$ cat src/rtl/cmp_seq_if.sv
// Handshake bundle for the digit-serial comparator: request side (start/a/b/sgn)
// and result side (busy/done/eq/lt/gt).
interface cmp_seq_if #(
  parameter int WIDTH = 8
);
  logic             start;
  logic [WIDTH-1:0] a;
  logic [WIDTH-1:0] b;
  logic             sgn;
  logic             busy;
  logic             done;
  logic             eq;
  logic             lt;
  logic             gt;

  modport master (
    output start, a, b, sgn,
    input  busy, done, eq, lt, gt
  );

  modport slave (
    input  start, a, b, sgn,
    output busy, done, eq, lt, gt
  );
endinterface

$ cat src/rtl/cmp_seq.sv
// Digit-serial magnitude comparator: examines DIGIT bits per cycle, MSB first,
// and exits early on the first differing slice.
//
// state | meaning
// IDLE  | waiting for start; operands not held
// CMP   | comparing top slice of the captured operands each cycle
// DONE  | results valid, done pulsed; may accept a new start on exit
module cmp_seq #(
  parameter int WIDTH = 8,
  parameter int DIGIT = 2
) (
  input logic      clk,
  input logic      rst,
  cmp_seq_if.slave bus
);
  localparam int ND = WIDTH / DIGIT;
  localparam int IW = (ND > 1) ? $clog2(ND) : 1;
  localparam logic [WIDTH-1:0] MSB_MASK = {1'b1, {(WIDTH-1){1'b0}}};

  typedef enum logic [1:0] {
    IDLE = 2'd0,
    CMP  = 2'd1,
    DONE = 2'd2
  } state_t;

  state_t           state;
  logic [IW-1:0]    idx;
  logic [WIDTH-1:0] opa;
  logic [WIDTH-1:0] opb;

  logic [WIDTH-1:0] cap_a;
  logic [WIDTH-1:0] cap_b;
  logic [DIGIT-1:0] slice_a;
  logic [DIGIT-1:0] slice_b;

  // Flipping the sign bit maps two's-complement order onto unsigned order.
  assign cap_a   = bus.sgn ? (bus.a ^ MSB_MASK) : bus.a;
  assign cap_b   = bus.sgn ? (bus.b ^ MSB_MASK) : bus.b;

  // Operands are shifted left after each equal slice, so the live slice is always on top.
  assign slice_a = opa[WIDTH-1 -: DIGIT];
  assign slice_b = opb[WIDTH-1 -: DIGIT];

  always_ff @(posedge clk or posedge rst) begin
    if (rst) begin
      state    <= IDLE;
      idx      <= '0;
      opa      <= '0;
      opb      <= '0;
      bus.busy <= 1'b0;
      bus.done <= 1'b0;
      bus.eq   <= 1'b0;
      bus.lt   <= 1'b0;
      bus.gt   <= 1'b0;
    end else begin
      case (state)
        IDLE: begin
          if (bus.start) begin
            opa      <= cap_a;
            opb      <= cap_b;
            idx      <= IW'(ND - 1);
            bus.busy <= 1'b1;
            state    <= CMP;
          end
        end
        CMP: begin
          if (slice_a != slice_b) begin
            bus.gt   <= (slice_a > slice_b);
            bus.lt   <= (slice_a < slice_b);
            bus.eq   <= 1'b0;
            bus.done <= 1'b1;
            state    <= DONE;
          end else if (idx == '0) begin
            bus.eq   <= 1'b1;
            bus.lt   <= 1'b0;
            bus.gt   <= 1'b0;
            bus.done <= 1'b1;
            state    <= DONE;
          end else begin
            idx <= idx - IW'(1);
            opa <= opa << DIGIT;
            opb <= opb << DIGIT;
          end
        end
        DONE: begin
          bus.done <= 1'b0;
          if (bus.start) begin
            opa   <= cap_a;
            opb   <= cap_b;
            idx   <= IW'(ND - 1);
            state <= CMP;
          end else begin
            bus.busy <= 1'b0;
            state    <= IDLE;
          end
        end
        default: begin
          bus.busy <= 1'b0;
          bus.done <= 1'b0;
          state    <= IDLE;
        end
      endcase
    end
  end
endmodule

$ cat src/flat_wrapper.sv
// flat-port wrapper written by rule: the top's interface ports become plain ports
module cmp_seq_flat 
#(
  parameter int WIDTH = 8,
  parameter int DIGIT = 2
)
  (clk, rst, bus_start, bus_a, bus_b, bus_sgn, bus_busy, bus_done, bus_eq, bus_lt, bus_gt);
  cmp_seq_if #(.WIDTH(WIDTH)) bus_i ();
  input logic clk;
  input logic rst;
  input wire logic [$bits(bus_i.start)-1:0] bus_start;
  input wire logic [$bits(bus_i.a)-1:0] bus_a;
  input wire logic [$bits(bus_i.b)-1:0] bus_b;
  input wire logic [$bits(bus_i.sgn)-1:0] bus_sgn;
  output wire logic [$bits(bus_i.busy)-1:0] bus_busy;
  output wire logic [$bits(bus_i.done)-1:0] bus_done;
  output wire logic [$bits(bus_i.eq)-1:0] bus_eq;
  output wire logic [$bits(bus_i.lt)-1:0] bus_lt;
  output wire logic [$bits(bus_i.gt)-1:0] bus_gt;
  assign bus_i.start = bus_start;
  assign bus_i.a = bus_a;
  assign bus_i.b = bus_b;
  assign bus_i.sgn = bus_sgn;
  assign bus_busy = bus_i.busy;
  assign bus_done = bus_i.done;
  assign bus_eq = bus_i.eq;
  assign bus_lt = bus_i.lt;
  assign bus_gt = bus_i.gt;
  cmp_seq #(.WIDTH(WIDTH), .DIGIT(DIGIT)) u_core (.clk(clk), .rst(rst), .bus(bus_i));
endmodule
$ cat config.mk
export PLATFORM = asap7
export DESIGN_NAME = cmp_seq_flat
export DESIGN_NICKNAME = d
export VERILOG_FILES = /design/src/rtl/cmp_seq_if.sv /design/src/rtl/cmp_seq.sv /design/src/flat_wrapper.sv
export SDC_FILE = /design/constraint.sdc
export NUM_CORES = 1
export LEC_CHECK = 0
export BUFFER_PORTS_ARGS = -buffer_cell BUFx2_ASAP7_75t_R
export CAP_MARGIN = 20
export CORE_ASPECT_RATIO = 1.5
export CORE_MARGIN = 1
export CORE_UTILIZATION = 51
export CORNER = TC
export DETAILED_ROUTE_END_ITERATION = 7
export PLACE_DENSITY = 0.77
export SLEW_MARGIN = 20
export SYNTH_ARGS = -nofsm -noshare
export SYNTH_HDL_FRONTEND = slang
export SYNTH_SLANG_ARGS = --single-unit
export TNS_END_PERCENT = 20
$ cat constraint.sdc
# times in ps, capacitances in fF
create_clock -name clk -period 230 [get_ports clk]
set_input_delay 11.5 -clock clk [delete_from_list [all_inputs] [get_ports clk]]
set_output_delay 11.5 -clock clk [all_outputs]
set_load 1 [all_outputs]
$ cat asap7_excerpts/config.mk
# Excerpt of asap7/config.mk
# The design's config.mk overrides what is set with ?=.
export DONT_USE_CELLS          = *x1p*_ASAP7* *xp*_ASAP7*
export DONT_USE_CELLS          += SDF* ICG*
export IO_PLACER_H             ?= M4
export IO_PLACER_V             ?= M5
export MIN_ROUTING_LAYER       ?= M2
export MIN_CLK_ROUTING_LAYER   ?= M4
export MAX_ROUTING_LAYER       ?= M7
$ cat asap7_excerpts/tech.lef
# Excerpt of asap7/lef/asap7_tech_1x_201209.lef
LAYER M1
  TYPE ROUTING ;
  DIRECTION VERTICAL ;
  PITCH 0.036 ;
  WIDTH 0.018 ;
END M1
LAYER M2
  TYPE ROUTING ;
  DIRECTION HORIZONTAL ;
  WIDTH 0.018 ;
  PITCH 0.045 0.036 ;
END M2
LAYER M3
  TYPE ROUTING ;
  DIRECTION VERTICAL ;
  PITCH 0.036 ;
  WIDTH 0.018 ;
END M3
LAYER M4
  TYPE ROUTING ;
  DIRECTION HORIZONTAL ;
  PITCH 0.048 ;
  WIDTH 0.024 ;
END M4
LAYER M5
  TYPE ROUTING ;
  DIRECTION VERTICAL ;
  PITCH 0.048 ;
  WIDTH 0.024 ;
END M5
LAYER M6
  TYPE ROUTING ;
  DIRECTION HORIZONTAL ;
  PITCH 0.064 ;
  WIDTH 0.032 ;
END M6
LAYER M7
  TYPE ROUTING ;
  DIRECTION VERTICAL ;
  PITCH 0.064 ;
  WIDTH 0.032 ;
  TYPE ROUTING ;
  DIRECTION VERTICAL ;
END M7
# Excerpt of asap7/lef/asap7sc7p5t_28_R_1x_220121a.lef
SITE asap7sc7p5t
  CLASS CORE ;
  SIZE 0.054 BY 0.270 ;
END asap7sc7p5t
$ cat asap7_excerpts/setRC.tcl
# Excerpt of asap7/setRC.tcl
# Resistance in kohm and capacitance in fF, per um of wire. Final timing uses extracted values instead.
set_layer_rc -layer M2 -resistance 4.62311E-02 -capacitance 1.84542E-01
set_layer_rc -layer M3 -resistance 3.63251E-02 -capacitance 1.53955E-01
set_layer_rc -layer M4 -resistance 2.03083E-02 -capacitance 1.89434E-01
set_layer_rc -layer M5 -resistance 1.93005E-02 -capacitance 1.71593E-01
set_layer_rc -layer M6 -resistance 1.18619E-02 -capacitance 1.76146E-01
set_layer_rc -layer M7 -resistance 1.25311E-02 -capacitance 1.47030E-01
set_wire_rc -signal -resistance 3.23151E-02 -capacitance 1.73323E-01
set_wire_rc -clock -resistance 5.13971E-02 -capacitance 1.44549E-01
$ cat asap7_excerpts/cells.lib
/* An excerpt, not the whole library; the values are those that the flow read. Cells: for some kinds
   of gate, the type with the most total area after synthesis of run 1. It also covers part of the
   worst setup path after synthesis of run 1. Some of that path's arcs have their delay table, in
   full. Where several tables fit an arc's edges, the slowest sets its delay; tables that set no
   delay on this path are left out. The other tables are samples, cut to their first index points.
   Units and nominal conditions, the same in each file, are given once. Other cells, attributes and
   tables are omitted. */
/* asap7/lib/NLDM/asap7sc7p5t_INVBUF_RVT_TT_nldm_220122.lib.gz */
library (asap7sc7p5t_INVBUF_RVT_TT_nldm_211120) {
  delay_model : table_lookup;
  capacitive_load_unit (1,ff);
  leakage_power_unit : "1pW";
  time_unit : "1ps";
  voltage_unit : "1V";
  input_threshold_pct_fall : 50;
  input_threshold_pct_rise : 50;
  nom_temperature : 25;
  nom_voltage : 0.7;
  output_threshold_pct_fall : 50;
  output_threshold_pct_rise : 50;
  slew_lower_threshold_pct_fall : 10;
  slew_lower_threshold_pct_rise : 10;
  slew_upper_threshold_pct_fall : 90;
  slew_upper_threshold_pct_rise : 90;
  operating_conditions (PVT_0P7V_25C) {
    process : 1;
    temperature : 25;
    voltage : 0.7;
  }
  cell (INVx1_ASAP7_75t_R) {
    area : 0.04374;
    leakage_power () {
      value : 51.1588;
    }
    pin (Y) {
      direction : output;
      function : "!A";
      max_capacitance : 46.08;
    }
    pin (A) {
      direction : input;
      capacitance : 0.619928;
      rise_capacitance : 0.619928;
      fall_capacitance : 0.619647;
    }
  }
}
/* asap7/lib/NLDM/asap7sc7p5t_OA_RVT_TT_nldm_211120.lib.gz */
library (asap7sc7p5t_OA_RVT_TT_nldm_211120) {
  cell (OA21x2_ASAP7_75t_R) {
    area : 0.10206;
    leakage_power () {
      value : 177.822;
    }
    pin (Y) {
      direction : output;
      function : "(A1 * B) + (A2 * B)";
      max_capacitance : 92.16;
    }
    pin (A1) {
      direction : input;
      capacitance : 0.554684;
      rise_capacitance : 0.547145;
      fall_capacitance : 0.554684;
    }
    pin (A2) {
      direction : input;
      capacitance : 0.584891;
      rise_capacitance : 0.583924;
      fall_capacitance : 0.584891;
    }
    pin (B) {
      direction : input;
      capacitance : 0.572654;
      rise_capacitance : 0.572654;
      fall_capacitance : 0.565111;
    }
  }
}
/* asap7/lib/NLDM/asap7sc7p5t_SEQ_RVT_TT_nldm_220123.lib */
library (asap7sc7p5t_SEQ_RVT_TT_nldm_220123) {
  power_lut_template (passive_power_template_7x1) {
    variable_1 : input_transition_time;
  }
  cell (DFFASRHQNx1_ASAP7_75t_R) {
    area : 0.37908;
    leakage_power () {
      value : 288.555;
    }
    pin (QN) {
      direction : output;
      function : "IQN";
      max_capacitance : 46.08;
    }
    pin (CLK) {
      direction : input;
      capacitance : 0.462899;
      rise_capacitance : 0.462899;
      fall_capacitance : 0.461096;
      internal_power () {
        when : "(!D * !RESETN * !SETN * !QN)";
        rise_power (passive_power_template_7x1) {
          index_1 ("5, 10");
          values ( \
            "0.267014, 0.264108" \
          );
        }
      }
    }
    pin (D) {
      direction : input;
      capacitance : 0.561679;
      rise_capacitance : 0.561679;
      fall_capacitance : 0.558755;
    }
    pin (RESETN) {
      direction : input;
      capacitance : 0.73979;
      rise_capacitance : 0.73979;
      fall_capacitance : 0.737324;
    }
    pin (SETN) {
      direction : input;
      capacitance : 1.07945;
      rise_capacitance : 1.07724;
      fall_capacitance : 1.07945;
    }
    ff (IQN,IQNN) {
      clear : "!SETN";
      clocked_on : "CLK";
      next_state : "!D";
      preset : "!RESETN";
    }
  }
}
/* asap7/lib/NLDM/asap7sc7p5t_SIMPLE_RVT_TT_nldm_211120.lib.gz */
library (asap7sc7p5t_SIMPLE_RVT_TT_nldm_211120) {
  lu_table_template (delay_template_7x7_x1) {
    variable_1 : input_net_transition;
    variable_2 : total_output_net_capacitance;
  }
  power_lut_template (power_template_7x7_x1) {
    variable_1 : input_transition_time;
    variable_2 : total_output_net_capacitance;
  }
  cell (AND5x2_ASAP7_75t_R) {
    area : 0.2916;
    pin (Y) {
      direction : output;
      function : "(A * B * C * D * E)";
      max_capacitance : 368.64;
      timing () {
        related_pin : "D";
        timing_sense : positive_unate;
        timing_type : combinational;
        cell_fall (delay_template_7x7_x1) {
          index_1 ("5, 10, 20, 40, 80, 160, 320");
          index_2 ("5.76, 11.52, 23.04, 46.08, 92.16, 184.32, 368.64");
          values ( \
            "34.9187, 44.9196, 64.0214, 101.744, 176.804, 326.629, 626.093", \
            "36.5739, 46.5772, 65.6818, 103.387, 178.466, 328.287, 627.747", \
            "40.091, 50.0823, 69.1961, 106.909, 181.982, 331.855, 631.272", \
            "47.4615, 57.4731, 76.5663, 114.263, 189.339, 339.165, 638.633", \
            "60.086, 70.1114, 89.2266, 126.94, 201.97, 351.881, 651.3", \
            "77.7431, 88.0389, 107.274, 145.062, 220.161, 369.971, 669.425", \
            "103.144, 113.988, 133.354, 170.979, 246.06, 396.063, 695.51" \
          );
        }
      }
    }
    pin (A) {
      direction : input;
      capacitance : 0.997415;
      rise_capacitance : 0.99156;
      fall_capacitance : 0.997415;
    }
    pin (B) {
      direction : input;
      capacitance : 0.948971;
      rise_capacitance : 0.948971;
      fall_capacitance : 0.914831;
    }
    pin (C) {
      direction : input;
      capacitance : 0.977818;
      rise_capacitance : 0.977818;
      fall_capacitance : 0.94302;
    }
    pin (D) {
      direction : input;
      capacitance : 0.947618;
      rise_capacitance : 0.947618;
      fall_capacitance : 0.90668;
    }
    pin (E) {
      direction : input;
      capacitance : 0.934934;
      rise_capacitance : 0.934934;
      fall_capacitance : 0.895598;
    }
  }
  cell (OR3x1_ASAP7_75t_R) {
    area : 0.08748;
    leakage_power () {
      value : 98.7865;
    }
    pin (Y) {
      direction : output;
      function : "(A) + (B) + (C)";
      max_capacitance : 46.08;
      internal_power () {
        related_pin : "C";
        rise_power (power_template_7x7_x1) {
          index_1 ("5, 10");
          index_2 ("0.72, 1.44, 2.88");
          values ( \
            "0.0965984, 0.10064, 0.104127", \
            "0.0930368, 0.0970033, 0.101123" \
          );
        }
      }
    }
    pin (A) {
      direction : input;
      capacitance : 0.591509;
      rise_capacitance : 0.591509;
      fall_capacitance : 0.589412;
    }
    pin (B) {
      direction : input;
      capacitance : 0.553062;
      rise_capacitance : 0.541743;
      fall_capacitance : 0.553062;
    }
    pin (C) {
      direction : input;
      capacitance : 0.553348;
      rise_capacitance : 0.540973;
      fall_capacitance : 0.553348;
    }
  }
  cell (XNOR2x1_ASAP7_75t_R) {
    area : 0.17496;
    pin (Y) {
      direction : output;
      function : "(A * B) + (!A * !B)";
      max_capacitance : 46.08;
      timing () {
        related_pin : "A";
        timing_sense : positive_unate;
        timing_type : combinational;
        when : "B";
        cell_fall (delay_template_7x7_x1) {
          index_1 ("5, 10, 20, 40, 80, 160, 320");
          index_2 ("0.72, 1.44, 2.88, 5.76, 11.52, 23.04, 46.08");
          values ( \
            "17.6996, 19.9394, 24.0637, 32.0966, 48.2442, 80.7502, 145.909", \
            "19.3918, 21.6212, 25.8281, 33.9543, 50.0417, 82.5506, 147.715", \
            "22.6639, 24.9484, 29.152, 37.3107, 53.5036, 86.0182, 151.183", \
            "27.9816, 30.2574, 34.5572, 42.8573, 59.1928, 91.6525, 156.847", \
            "35.312, 37.8061, 42.2731, 50.5731, 66.8038, 99.382, 164.512", \
            "45.2438, 47.9869, 52.6594, 61.1154, 77.5503, 110.139, 175.076", \
            "58.4098, 61.5383, 66.6368, 75.4158, 91.9182, 124.48, 189.388" \
          );
        }
      }
    }
    pin (A) {
      direction : input;
      capacitance : 1.51956;
      rise_capacitance : 1.48636;
      fall_capacitance : 1.51956;
    }
    pin (B) {
      direction : input;
      capacitance : 1.51635;
      rise_capacitance : 1.50544;
      fall_capacitance : 1.51635;
    }
  }
}
* The excerpt's cells in the synthesized netlist of run 1 *
instances and area
  cell type                      number  total area (um^2)
  DFFASRHQNx1                    25      9.477
  OR3x1                          21      1.837
  OA21x2                         13      1.327
  INVx1                          25      1.094
  XNOR2x1                        2       0.350
  AND5x2                         1       0.292
  types not in the excerpt (22)  57      6.124
  all cells                      144     20.499

* Slew, load and delay along the worst setup path after synthesis of run 1 *
Ideal clock, no wire load.

start of the path
  path kind = reg2reg
  launch clock arrival = 0.0 ps

arc by arc
  cell type    arc        transitions   input slew (ps)  load (fF)  arc delay (ps)  output arrival (ps)
  DFFASRHQNx1  CLK to QN  rise to fall  0.0              3.12       66.6            66.6
  XNOR2x1      A to Y     fall to fall  39.7             3.52       36.3            102.9
  AND5x2       D to Y     fall to fall  30.2             3.45       39.8            142.7
  BUFx3        A to Y     fall to fall  17.7             5.53       26.8            169.6
  OR3x1        B to Y     fall to fall  17.0             1.25       32.9            202.5
  OAI21x1      B to Y     fall to rise  16.2             0.56       8.7             211.1

end of the path
  arrival = 211.1 ps
  data required time = 206.3 ps
  path slack = -4.9 ps

==> results of run 1 <==
-- cells by family (layout without fill, tap and decap cells) --
kind of cell	Yosys count	in the layout
adder cells (fa/ha/maj)	2	2
AO/OA/AOI/OAI	37	37
buffers and inverters	32	87
XOR/XNOR	4	4
AND/OR/NAND/NOR	43	43
flip-flops	25	25
other	1	25
-- repair_timing --
action,4_1_cts,5_1_grt
endpoints found under the hold margin,26,0
setup endpoints to repair,15,18
pin swaps,11,8
gates resized for setup,0,3
hold buffers,21,0
-- cell type report --
type	instances	area share [%]
clock buffers	3	0.798
clock inverters	1	0.319
repair buffers	58	16.6
well taps	56	5.96
multi-input cells	86	33.6
tie cells	25	3.99
flip-flops and latches	25	34.6
inverters	25	4.15
-- sequential cells by signal, indices dropped and copies added, names as in the netlist --
signal and cells:
u_core.state 2, u_core.bus.gt 1, u_core.opb 8, u_core.bus.lt 1, u_core.bus.eq 1, u_core.bus.done 1, u_core.opa 8, u_core.idx 2
u_core.bus.busy 1
-- critical path: stages (launching register included) --
cell,delay (ps)
DFFASRHQNx1,75
XNOR2x1,30
BUFx3,26
NAND2x2,9
OR4x1,53
AO32x1,40
-- metal layers --
metal / track usage (%) / share of wire, % / up-vias
M1: - / - / 614
M2: 14.8 / 33 / 887
M3: 17.1 / 56 / 71
M4: 2.07 / 7.6 / 14
M5: 2.42 / 3.2 / 0
M6: 0 / 0 / 0
M7: 0 / 0 / -
-- placed cells by master, fill, tap and decap left out --
master / Yosys / final
AND5x2: 1 / 1
AOI22x1: 1 / 1
NOR2x1: 7 / 7
OA21x2: 13 / 13
XOR2x2: 2 / 2
TIEHIx1: 1 / 25
OAI21x1: 10 / 10
NOR2x2: 1 / 1
INVx4: 0 / 1
AND4x1: 1 / 1
AND2x6: 1 / 1
INVx2: 0 / 3
BUFx6f: 2 / 2
INVx1: 25 / 22
BUFx2: 4 / 48
BUFx3: 1 / 11
MAJx2: 1 / 1
AND3x1: 2 / 2
AO21x1: 3 / 3
OR3x1: 21 / 21
AND2x2: 3 / 3
AOI21x1: 2 / 2
OR4x1: 1 / 1
OA211x2: 1 / 1
MAJx3: 1 / 1
AO32x1: 7 / 7
NAND2x2: 1 / 1
NAND2x1: 4 / 4
XNOR2x1: 2 / 2
DFFASRHQNx1: 25 / 25
-- metrics by stage --
stage / instance area (um2) / total power, mW
final: 27.4 / 0.750
after global routing: 27.4 / 0.776
after CTS: 27.4 / 0.746
after detailed placement: 25.5 / 0.686
after global placement: 25.5 / 0.678
after floorplan: 21.6 / 0.598
-- power by group through the flow --
| stage | Clock (mW) | Combinational (mW) | Sequential [mW] |
|---|---|---|---|
| global route | 0.0621 | 0.461 | 0.252 |
| CTS | 0.0578 | 0.440 | 0.248 |
| floorplan | 0 | 0.343 | 0.254 |
| finish | 0.0582 | 0.442 | 0.249 |
| detailed placement | 0 | 0.433 | 0.254 |
| global placement | 0 | 0.427 | 0.252 |
-- worst paths after layout --
| kind | startpoint | endpoint | slack, ps |
|---|---|---|---|
| max | u_core.opa[7] | u_core.opa[1] | -7 |
| min | bus_b[2] | u_core.opb[2] | 3 |
| max reg2reg | u_core.opa[7] | u_core.opa[1] | -7 |
| min reg2reg | u_core.opa[4] | u_core.opa[4] | 65 |
| max in group asynchronous | rst | u_core.opa[2] | 145 |
| min in group asynchronous | rst | u_core.opa[7] | 6 |
==> key figures, run 1 <==
Logic synthesis
  – Syn avg cell area: 0.142 um2
  – Top cell type's share of synthesized area: 46.2%
  – Yosys top cell by area: DFFASRHQNx1
  – Post-synthesis xor/xnor area fraction: 3.27%
  – Seq/Total Area, Yosys: 46.2%
  – Predominant post-synthesis flop cell: DFFASRHQNx1
  – #FFs+latches synth: 25
  – Simple-gate area share of the yosys netlist: 20.5%
  – Largest family of logic cells by synthesized area: simple AND/OR/NAND/NOR gates
  – Gate count after technology mapping: 144
  – Complex-gate fraction of the synthesized area: 19.8%
  – YS warnings: 1
  – Synthesized area: 20.5 um2
  – Number of distinct library cells after synthesis: 28
  – Post-synth top cells: 25 x DFFASRHQNx1, 25 x INVx1, 21 x OR3x1
  – Top cells by area, synth: DFFASRHQNx1 46%, OR3x1 9.0%, OA21x2 6.5%
  – Asr flop ratio synth: 100%
  – Post-synthesis adder-cell area fraction: 1.35%

CTS
  – CTS tree: built
  – Clock slew at reported path FFs: 48 ps
  – Worst-Skew Late Latency: 52 ps
  – Clock buffer depth: 2
  – Clock H-tree levels: 1
  – Post-CTS Setup Bufs: 0
  – Root buffer cell: BUFx2
  – Total CTS buffers: 3
  – CTS sink count: 25

STA
  – Final hold violations: 0
  – Worst Tran Pin Value: 99.9 ps
  – Worst Setup Slack, final: -7.15 ps
  – Fmax: 4.22 GHz
  – Final Slew Violations: 0
  – Tcrit/Tclk final: 103%
  – Fin Clk Skew: 6.04 ps
  – TNS Setup: -25.1 ps
  – Min Tclk post-route: 237 ps
  – Relative slew slack: 68.8%
  – Final setup fails: 8
  – Setup repair after global routing missed its margin: yes
  – Hold WS: 3.29 ps

Floorplan
  – Die area: 70.1 um2
  – Core area: 38.8 um2
  – Boundary pin count: 25
  – Die Y: 9.76 um
  – Initial Utilization: 52.9%
  – Cell Rows: 28
  – Die width: 7.18 um

Drt
  – Vias after detailed routing: 1586
  – DRT iter0 DRCs: 39
  – Routed wire length on M4: 31 um
  – M3 WL: 228 um
  – First drt pass iteration count: 4
  – Wire per inst: 1.46 um
  – ANT nets after route: 0
  – Drc violations: 0
  – Wire length on M2: 133 um
  – Via density per instance: 5.68
  – Total wire length: 407 um

Layout
  – Multi-input gate area in the final layout: 9.21 um2
  – Area growth syn-to-layout: 33.6%
  – Sequential cell area: 9.48 um2
  – Nets: 244
  – Finished Core Util: 70.6%
  – Fill cell count: 213
  – ANT cells: 0
  – Finished Layout Cells: 279
  – Share of layout cells above drive strength 1: 40.4%

Global routing
  – Gr usage total: 7.56%
  – Grt ovf: 0
  – First-pass GRT wire length: 686 um
  – Number of global-route vias before repair: 1575
  – Largest net degree at the start of global routing: 21

Critical path
  – Worst Path Required: 280 ps
  – FF-to-FF path depth: 5
  – Critical path arrival: 287 ps
  – Nature of the critical path endpoint: flip-flop
  – WS Path Type: reg2reg
  – Crit Path Max Fanout: 6
  – Startpoint types: flip-flop

Power and ir drop
  – Pwr per Cell Area: 27400 nW/um2
  – Combinational power share: 59.0%
  – Static Leak: 17.8 nW
  – Switching part of the total: 40.9%
  – Worst ir drop on vdd: 14.8 mV
  – Clk pwr share: 7.8%
  – Pint: 0.443 mW
  – P_sw: 0.306 mW
  – Sequential cell fraction of total power: 33.3%

Status
  – Status: complete, but fails checks
  – Failing checks: setup timing

Placement
  – Worst slack, placed: 0.898 ps
  – Gpl congestion: 0.492
  – Input/output buffers: 24
  – Hpwl dp: 305 um
  – Dpl cells: 254

Flow run
  – Max Cap Viol: 0

Min path
  – Hold path depth: 5
  – Hold crit path type: in2reg
(Power assumes the default switching activity.)
==> run 2, diff against run 1 <==
--- a/config.mk
+++ b/config.mk
@@ -9,10 +9,11 @@
 export CAP_MARGIN = 20
 export CORE_ASPECT_RATIO = 1.5
 export CORE_MARGIN = 1
-export CORE_UTILIZATION = 51
+export CORE_UTILIZATION = 56
 export CORNER = TC
 export DETAILED_ROUTE_END_ITERATION = 7
-export PLACE_DENSITY = 0.77
+export GPL_TIMING_DRIVEN = 0
+export PLACE_DENSITY = 0.8
 export SLEW_MARGIN = 20
 export SYNTH_ARGS = -nofsm -noshare
 export SYNTH_HDL_FRONTEND = slang
==> constraint.sdc (replaced) <==
# times in ps, capacitances in fF
create_clock -name clk -period 267 [get_ports clk]
set_input_delay 13.35 -clock clk [delete_from_list [all_inputs] [get_ports clk]]
set_output_delay 13.35 -clock clk [all_outputs]
set_load 1 [all_outputs]
==> run 2 against run 1 <==
The run now ends clean. Fmax fell by 6.1%. Critical path type unchanged. First-iteration DRC count fell by 41%. Utilization rose by 4.7 points. Combinational power fell by 20%. Flip-flop and latch count did not move. Die area fell by 6.8%. Clock skew fell by 0.87 ps. Non-clock buffer count fell by 4. Largest cell class unchanged. Worst setup slack improved by 22 ps. Critical path depth did not move. Highest routed layer unchanged. Worst hold slack improved by 4.3 ps.
==> key figures, run 2 (synthesized netlist as in run 1, its figures left out) <==
CTS
  – Total CTS buffers: 3 (unchanged)
  – CTS sink count: 25 (unchanged)
  – Root buffer cell: BUFx2
  – Clock H-tree levels: 1 (unchanged)
  – Clock buffer depth: 2 (unchanged)
  – CTS tree: built
  – PostCTS Resize Cnt: 0 (unchanged)
  – Worst-Skew Late Latency: 50 ps (-2 ps)
  – Clock slew at reported path FFs: 44 ps (-4 ps)

STA
  – Final setup fails: 0 (-8)
  – Worst Setup Slack, final: 14.4 ps (+21.6 ps)
  – Final Slew Violations: 0 (unchanged)
  – Fmax: 3.96 GHz (-6.1%)
  – Min Tclk post-route: 253 ps (+15.4 ps)
  – Relative slew slack: 35.6% (-33 points)
  – Tcrit/Tclk final: 94.6% (-8.5 points)
  – Worst Tran Pin Value: 206 ps (+106 ps)
  – Fin Clk Skew: 5.17 ps (-0.872 ps)
  – Setup repair after global routing missed its margin: no
  – TNS Setup: 0 ps (+25.1 ps)
  – Final hold violations: 0 (unchanged)
  – Hold WS: 7.63 ps (+4.34 ps)

Drt
  – First drt pass iteration count: 2 (-2)
  – DRT iter0 DRCs: 23 (-41%)
  – Routed wire length on M4: 26 um (-16%)
  – Wire length on M2: 125 um (-6.0%)
  – Via density per instance: 5.68 (about the same)
  – ANT nets after route: 0 (unchanged)
  – M3 WL: 223 um (-2.2%)
  – Vias after detailed routing: 1551 (-2.2%)
  – Top routing layer used: M5
  – Wire per inst: 1.42 um (-2.3%)
  – Total wire length: 389 um (-4.4%)
  – Drc violations: 0 (unchanged)

Critical path
  – Critical path arrival: 286 ps (about the same)
  – Startpoint types: flip-flop
  – Crit Path Max Fanout: 10 (+4)
  – Nature of the critical path endpoint: flip-flop
  – WS Path Type: reg2reg
  – Worst Path Required: 301 ps (+21 ps)

Global routing
  – Gr usage total: 7.62% (+0.058 points)
  – First-pass GRT wire length: 645 um (-6.0%)
  – Grt ovf: 0 (unchanged)
  – Largest net degree at the start of global routing: 26 (+24%)
  – Number of global-route vias before repair: 1525 (-3.2%)

Floorplan
  – Die width: 6.94 um (-3.3%)
  – Initial Utilization: 57.2% (+4.4 points)
  – Cell Rows: 27 (-3.6%)
  – Die area: 65.3 um2 (-6.8%)
  – Boundary pin count: 25 (unchanged)
  – Core area: 35.8 um2 (-7.6%)
  – Die Y: 9.41 um (-3.6%)

Power and ir drop
  – Pwr per Cell Area: 23600 nW/um2 (-14%)
  – Static Leak: 17.1 nW (-3.7%)
  – Worst ir drop on vdd: 9.30 mV (-37%)

Layout
  – Most frequent cells in the layout: 54 x BUFx2, 25 x INVx1, 25 x DFFASRHQNx1, 25 x TIEHIx1, 21 x OR3x1
  – Top Registers: u_core.opa: 8 flops, u_core.opb: 8 flops
  – Finished Core Util: 75.3% (+4.7 points)
  – Fill cell count: 201 (-5.6%)
  – Share of layout cells above drive strength 1: 37.9% (-2.5 points)
  – Commonest non-fill, non-tap cell in the layout: BUFx2
  – Nets: 240 (-1.6%)
  – Area growth syn-to-layout: 31.6%
  – ANT cells: 0 (unchanged)

Status
  – Status: complete, no violations

Placement
  – Gpl congestion: 0.536 (+8.9%)
  – Worst slack, placed: 17.9 ps (+17.0 ps)
  – Hpwl dp: 287 um (-5.9%)
  – Input/output buffers: 24 (unchanged)

Flow run
  – Max Cap Viol: 0 (unchanged)

Min path
  – Hold crit path type: in2reg
## run 2: cell types whose count changed in the layout (fill, tap and decap cells not counted), sizes merged
cell and change:
BUF -3, INV -1
## run 2: path summary, 6_finish.rpt
path                                    start            end  slack (ps)  cells after the start
min in group asynchronous                 rst  u_core.opb[2]          10                      2
worst min register to register  u_core.idx[1]  u_core.idx[1]          64                      1
max in group asynchronous                 rst  u_core.opb[7]         224                      2
worst min-delay path                 bus_b[2]  u_core.opb[2]           8                      5
worst max register to register  u_core.opa[6]  u_core.opb[2]          14                      5
worst max-delay path            u_core.opa[6]  u_core.opb[2]          14                      5
## run 2: repair_timing
| item | CTS | global route |
|---|---|---|
| hold buffers | 23 | 0 |
| setup buffers | 0 | 0 |
| endpoints found under the hold margin | 15 | 0 |
| endpoints found under the setup margin | 0 | 0 |
## run 2: cell type report
class	count	area [um2]	share of cell area [%]
multi-input combinational	86	9.21	34.2
buffer	7	0.671	2.49
tap	54	1.57	5.84
timing repair buffer	47	3.43	12.7
sequential	25	9.48	35.1
inverter	25	1.09	4.05
tie	25	1.09	4.05
clock buffer	4	0.423	1.57
## run 2: power by group
part           switching, mW  total (mW)  internal, mW
Clock                 0.0336      0.0610        0.0274
Sequential            0.0380       0.220         0.182
Combinational          0.184       0.355         0.171
## run 2: metrics by stage
stage               std cells  total power, mW  instance area, um2
floorplan                 168            0.512                21.5
global placement          246            0.557                24.9
detailed placement        246            0.563                24.9
CTS                       273            0.636                27.0
global route              273            0.658                27.0
finish                    273            0.636                27.0
## run 2: critical path: stages, from the launching register on
cell         delay, ps
DFFASRHQNx1         81
XNOR2x1             39
AND5x2              41
BUFx3               29
OR3x1               35
OAI21x1              9
## run 2: routing by layer
layer / vias to the layer above / track usage [%]
M2: 848 / 14.0
M4: 16 / 1.76
M5: 0 / 2.68
M6: 0 / 0
M1: 604 / -
M7: - / 0
M3: 83 / 18.1
==> run 3, diff against run 2 <==
--- a/config.mk
+++ b/config.mk
@@ -14,6 +14,8 @@
 export DETAILED_ROUTE_END_ITERATION = 7
 export GPL_TIMING_DRIVEN = 0
 export PLACE_DENSITY = 0.8
+export REMOVE_ABC_BUFFERS = 1
+export SETUP_SLACK_MARGIN = 50.0
 export SLEW_MARGIN = 20
 export SYNTH_ARGS = -nofsm -noshare
 export SYNTH_HDL_FRONTEND = slang
==> run 3 against run 2 <==
Combinational power rose by 4%. Die area did not move. Final area rose by 0.49%. Flip-flop and latch count did not move. Register-to-register slack improved by 11 ps. Clock skew fell by 0.23 ps.
==> key figures, run 3 (synthesized netlist as in run 1, its figures left out) <==
Layout
  – Fill cell count: 159 (-21%)
  – Most frequent cells in the layout: 46 x BUFx2, 25 x DFFASRHQNx1, 25 x TIEHIx1
  – Nets: 239 (-0.42%)
  – Finished Core Util: 75.7% (+0.37 points)
  – ANT cells: 0 (unchanged)
  – Share of layout cells above drive strength 1: 38.1% (+0.17 points)
  – Area growth syn-to-layout: 32.2%
  – Finished Layout Cells: 272 (-0.37%)
  – Fin area: 27.1 um2 (+0.49%)
  – Commonest non-fill, non-tap cell in the layout: BUFx2
  – Top Registers: u_core.opa: 8 flops, u_core.opb: 8 flops

Global routing
  – Largest net degree at the start of global routing: 26 (unchanged)
  – Number of global-route vias before repair: 1531 (+0.39%)
  – Gr usage total: 7.80% (+0.18 points)
  – Grt ovf: 0 (unchanged)
  – GR Util M3: 18.0% (-0.095 points)
  – Most used routing layer: M3
  – Grt M2 use: 14.5% (+0.52 points)
  – First-pass GRT wire length: 658 um (+2.0%)
  – M4 global-route usage: 2.20% (+0.44 points)

Placement
  – Hpwl dp: 258 um (-10%)
  – Input/output buffers: 24 (unchanged)
  – Dpl cells: 239 (-2.8%)
  – Gpl congestion: 0.498 (-7.0%)
  – DP Area: 24.2 um2 (-2.7%)
  – Worst slack, placed: -56.7 ps (-74.6 ps)

Critical path
  – CP max stage delay: 75 ps (-6 ps)
  – Worst path slowest cell: DFFASRHQNx1
  – Critical Path, Cell by Cell: XNOR2x1 -> AND5x2 -> BUFx6f -> OR3x1 -> OAI21x1
  – Worst Path Required: 301 ps (about the same)
  – Critical path arrival: 276 ps (-10 ps)
  – WS Path Type: reg2reg
  – Crit Path Max Fanout: 8 (-2)
  – Startpoint types: flip-flop
  – Nature of the critical path endpoint: flip-flop

STA
  – Fin Clk Skew: 4.94 ps (-0.233 ps)
  – Worst Tran Pin Value: 204 ps (-1.70 ps)
  – Relative slew slack: 36.1% (+0.53 points)
  – Setup repair after global routing missed its margin: yes
  – Final Slew Violations: 0 (unchanged)
  – Final hold violations: 0 (unchanged)
  – Tcrit/Tclk final: 90.5% (-4.1 points)
  – Hold WS: 6.13 ps (-1.51 ps)
  – Worst Setup Slack, final: 25.4 ps (+11.0 ps)
  – TNS Setup: 0 ps (unchanged)
  – Final setup fails: 0 (unchanged)
  – Fmax: 4.14 GHz (+4.6%)
  – Min Tclk post-route: 242 ps (-11.0 ps)

CTS
  – Clock H-tree levels: 1 (unchanged)
  – CTS tree: built
  – Clock buffer depth: 2 (unchanged)
  – Total CTS buffers: 3 (unchanged)
  – Clock slew at reported path FFs: 44 ps (about the same)
  – Worst-Skew Late Latency: 51 ps (about the same)
  – Root buffer cell: BUFx2
  – CTS sink count: 25 (unchanged)

Drt
  – Via density per instance: 5.80 (+2.1%)
  – DRT iter0 DRCs: 39 (+70%)
  – Wire length on M2: 119 um (-4.8%)
  – M3 WL: 217 um (-2.7%)
  – Vias after detailed routing: 1577 (+1.7%)
  – Total wire length: 390 um (+0.26%)
  – ANT nets after route: 0 (unchanged)
  – Drc violations: 0 (unchanged)
  – First drt pass iteration count: 2 (unchanged)
  – Routed wire length on M4: 40 um (+54%)
  – Wire per inst: 1.43 um (+0.63%)

Floorplan
  – Die width: 6.94 um (unchanged)
  – Cell Rows: 27 (unchanged)
  – Die Y: 9.41 um (unchanged)
  – Die area: 65.3 um2 (unchanged)
  – Initial Utilization: 57.2% (unchanged)
  – Core area: 35.8 um2 (unchanged)
  – Boundary pin count: 25 (unchanged)

Flow run
  – Max Cap Viol: 0 (unchanged)

Power and ir drop
  – Static Leak: 17.6 nW (+2.7%)
  – Worst ir drop on vdd: 10.7 mV (+15%)
  – Pwr per Cell Area: 23900 nW/um2 (+1.4%)
  – Total power: 0.648 mW (+1.9%)

Status
  – Status: complete, no violations

Min path
  – Hold crit path type: in2reg
==> run 3: cell types whose count changed in the layout (fill, tap and decap cells not counted), sizes merged <==
cell,delta
BUF,-1
==> run 3: worst max-delay path, delay by kind of cell (launching register included) <==
kind                   cells  cell delay [ps]
buffers and inverters      1               25
XOR/XNOR                   1               37
AO/OA/AOI/OAI              1               10
flip-flops                 1               75
AND/OR/NAND/NOR            2               77
==> run 3: repair_timing <==
action                                  CTS  global route
pin swaps                                 8             6
hold endpoints to repair                 15             0
resized for setup                         2             1
setup buffers                            10             0
hold buffers                             19             0
cloned                                    0             0
endpoints found under the setup margin   25            20
==> run 3: per-layer routing <==
layer  share of wire (%)  up-vias
M1                     -      602
M6                     0        0
M2                    31      845
M3                    56      117
M7                     0        -
M4                    10       13
M5                   3.1        0
==> run 3: worst paths after layout <==
check | slack, ps | startpoint | cells after the start | endpoint
min in group asynchronous | 7 | rst | 2 | u_core.opb[4]
min | 6 | bus_a[5] | 5 | u_core.opa[5]
max in group asynchronous | 223 | rst | 2 | u_core.idx[1]
min reg2reg | 64 | u_core.idx[1] | 1 | u_core.idx[1]
max | 25 | u_core.opa[7] | 5 | u_core.opa[6]
max reg2reg | 25 | u_core.opa[7] | 5 | u_core.opa[6]
==> run 3: report_power, final <==
part | switching (mW) | internal, mW
Clock | 0.0340 | 0.0274
Combinational | 0.190 | 0.180
Sequential | 0.0346 | 0.182
Total | 0.258 | 0.389
==> run 3: area by class of cell <==
| class | instances | area, um2 | area share, % |
|---|---|---|---|
| Multi-Input combinational cell | 86 | 9.21 | 34.0 |
| Sequential cell | 25 | 9.48 | 35.0 |
| Timing Repair Buffer | 53 | 4.21 | 15.5 |
| Tie cell | 25 | 1.09 | 4.03 |
| Tap cell | 54 | 1.57 | 5.81 |
| Clock buffer | 4 | 0.423 | 1.56 |
| Inverter | 25 | 1.11 | 4.09 |
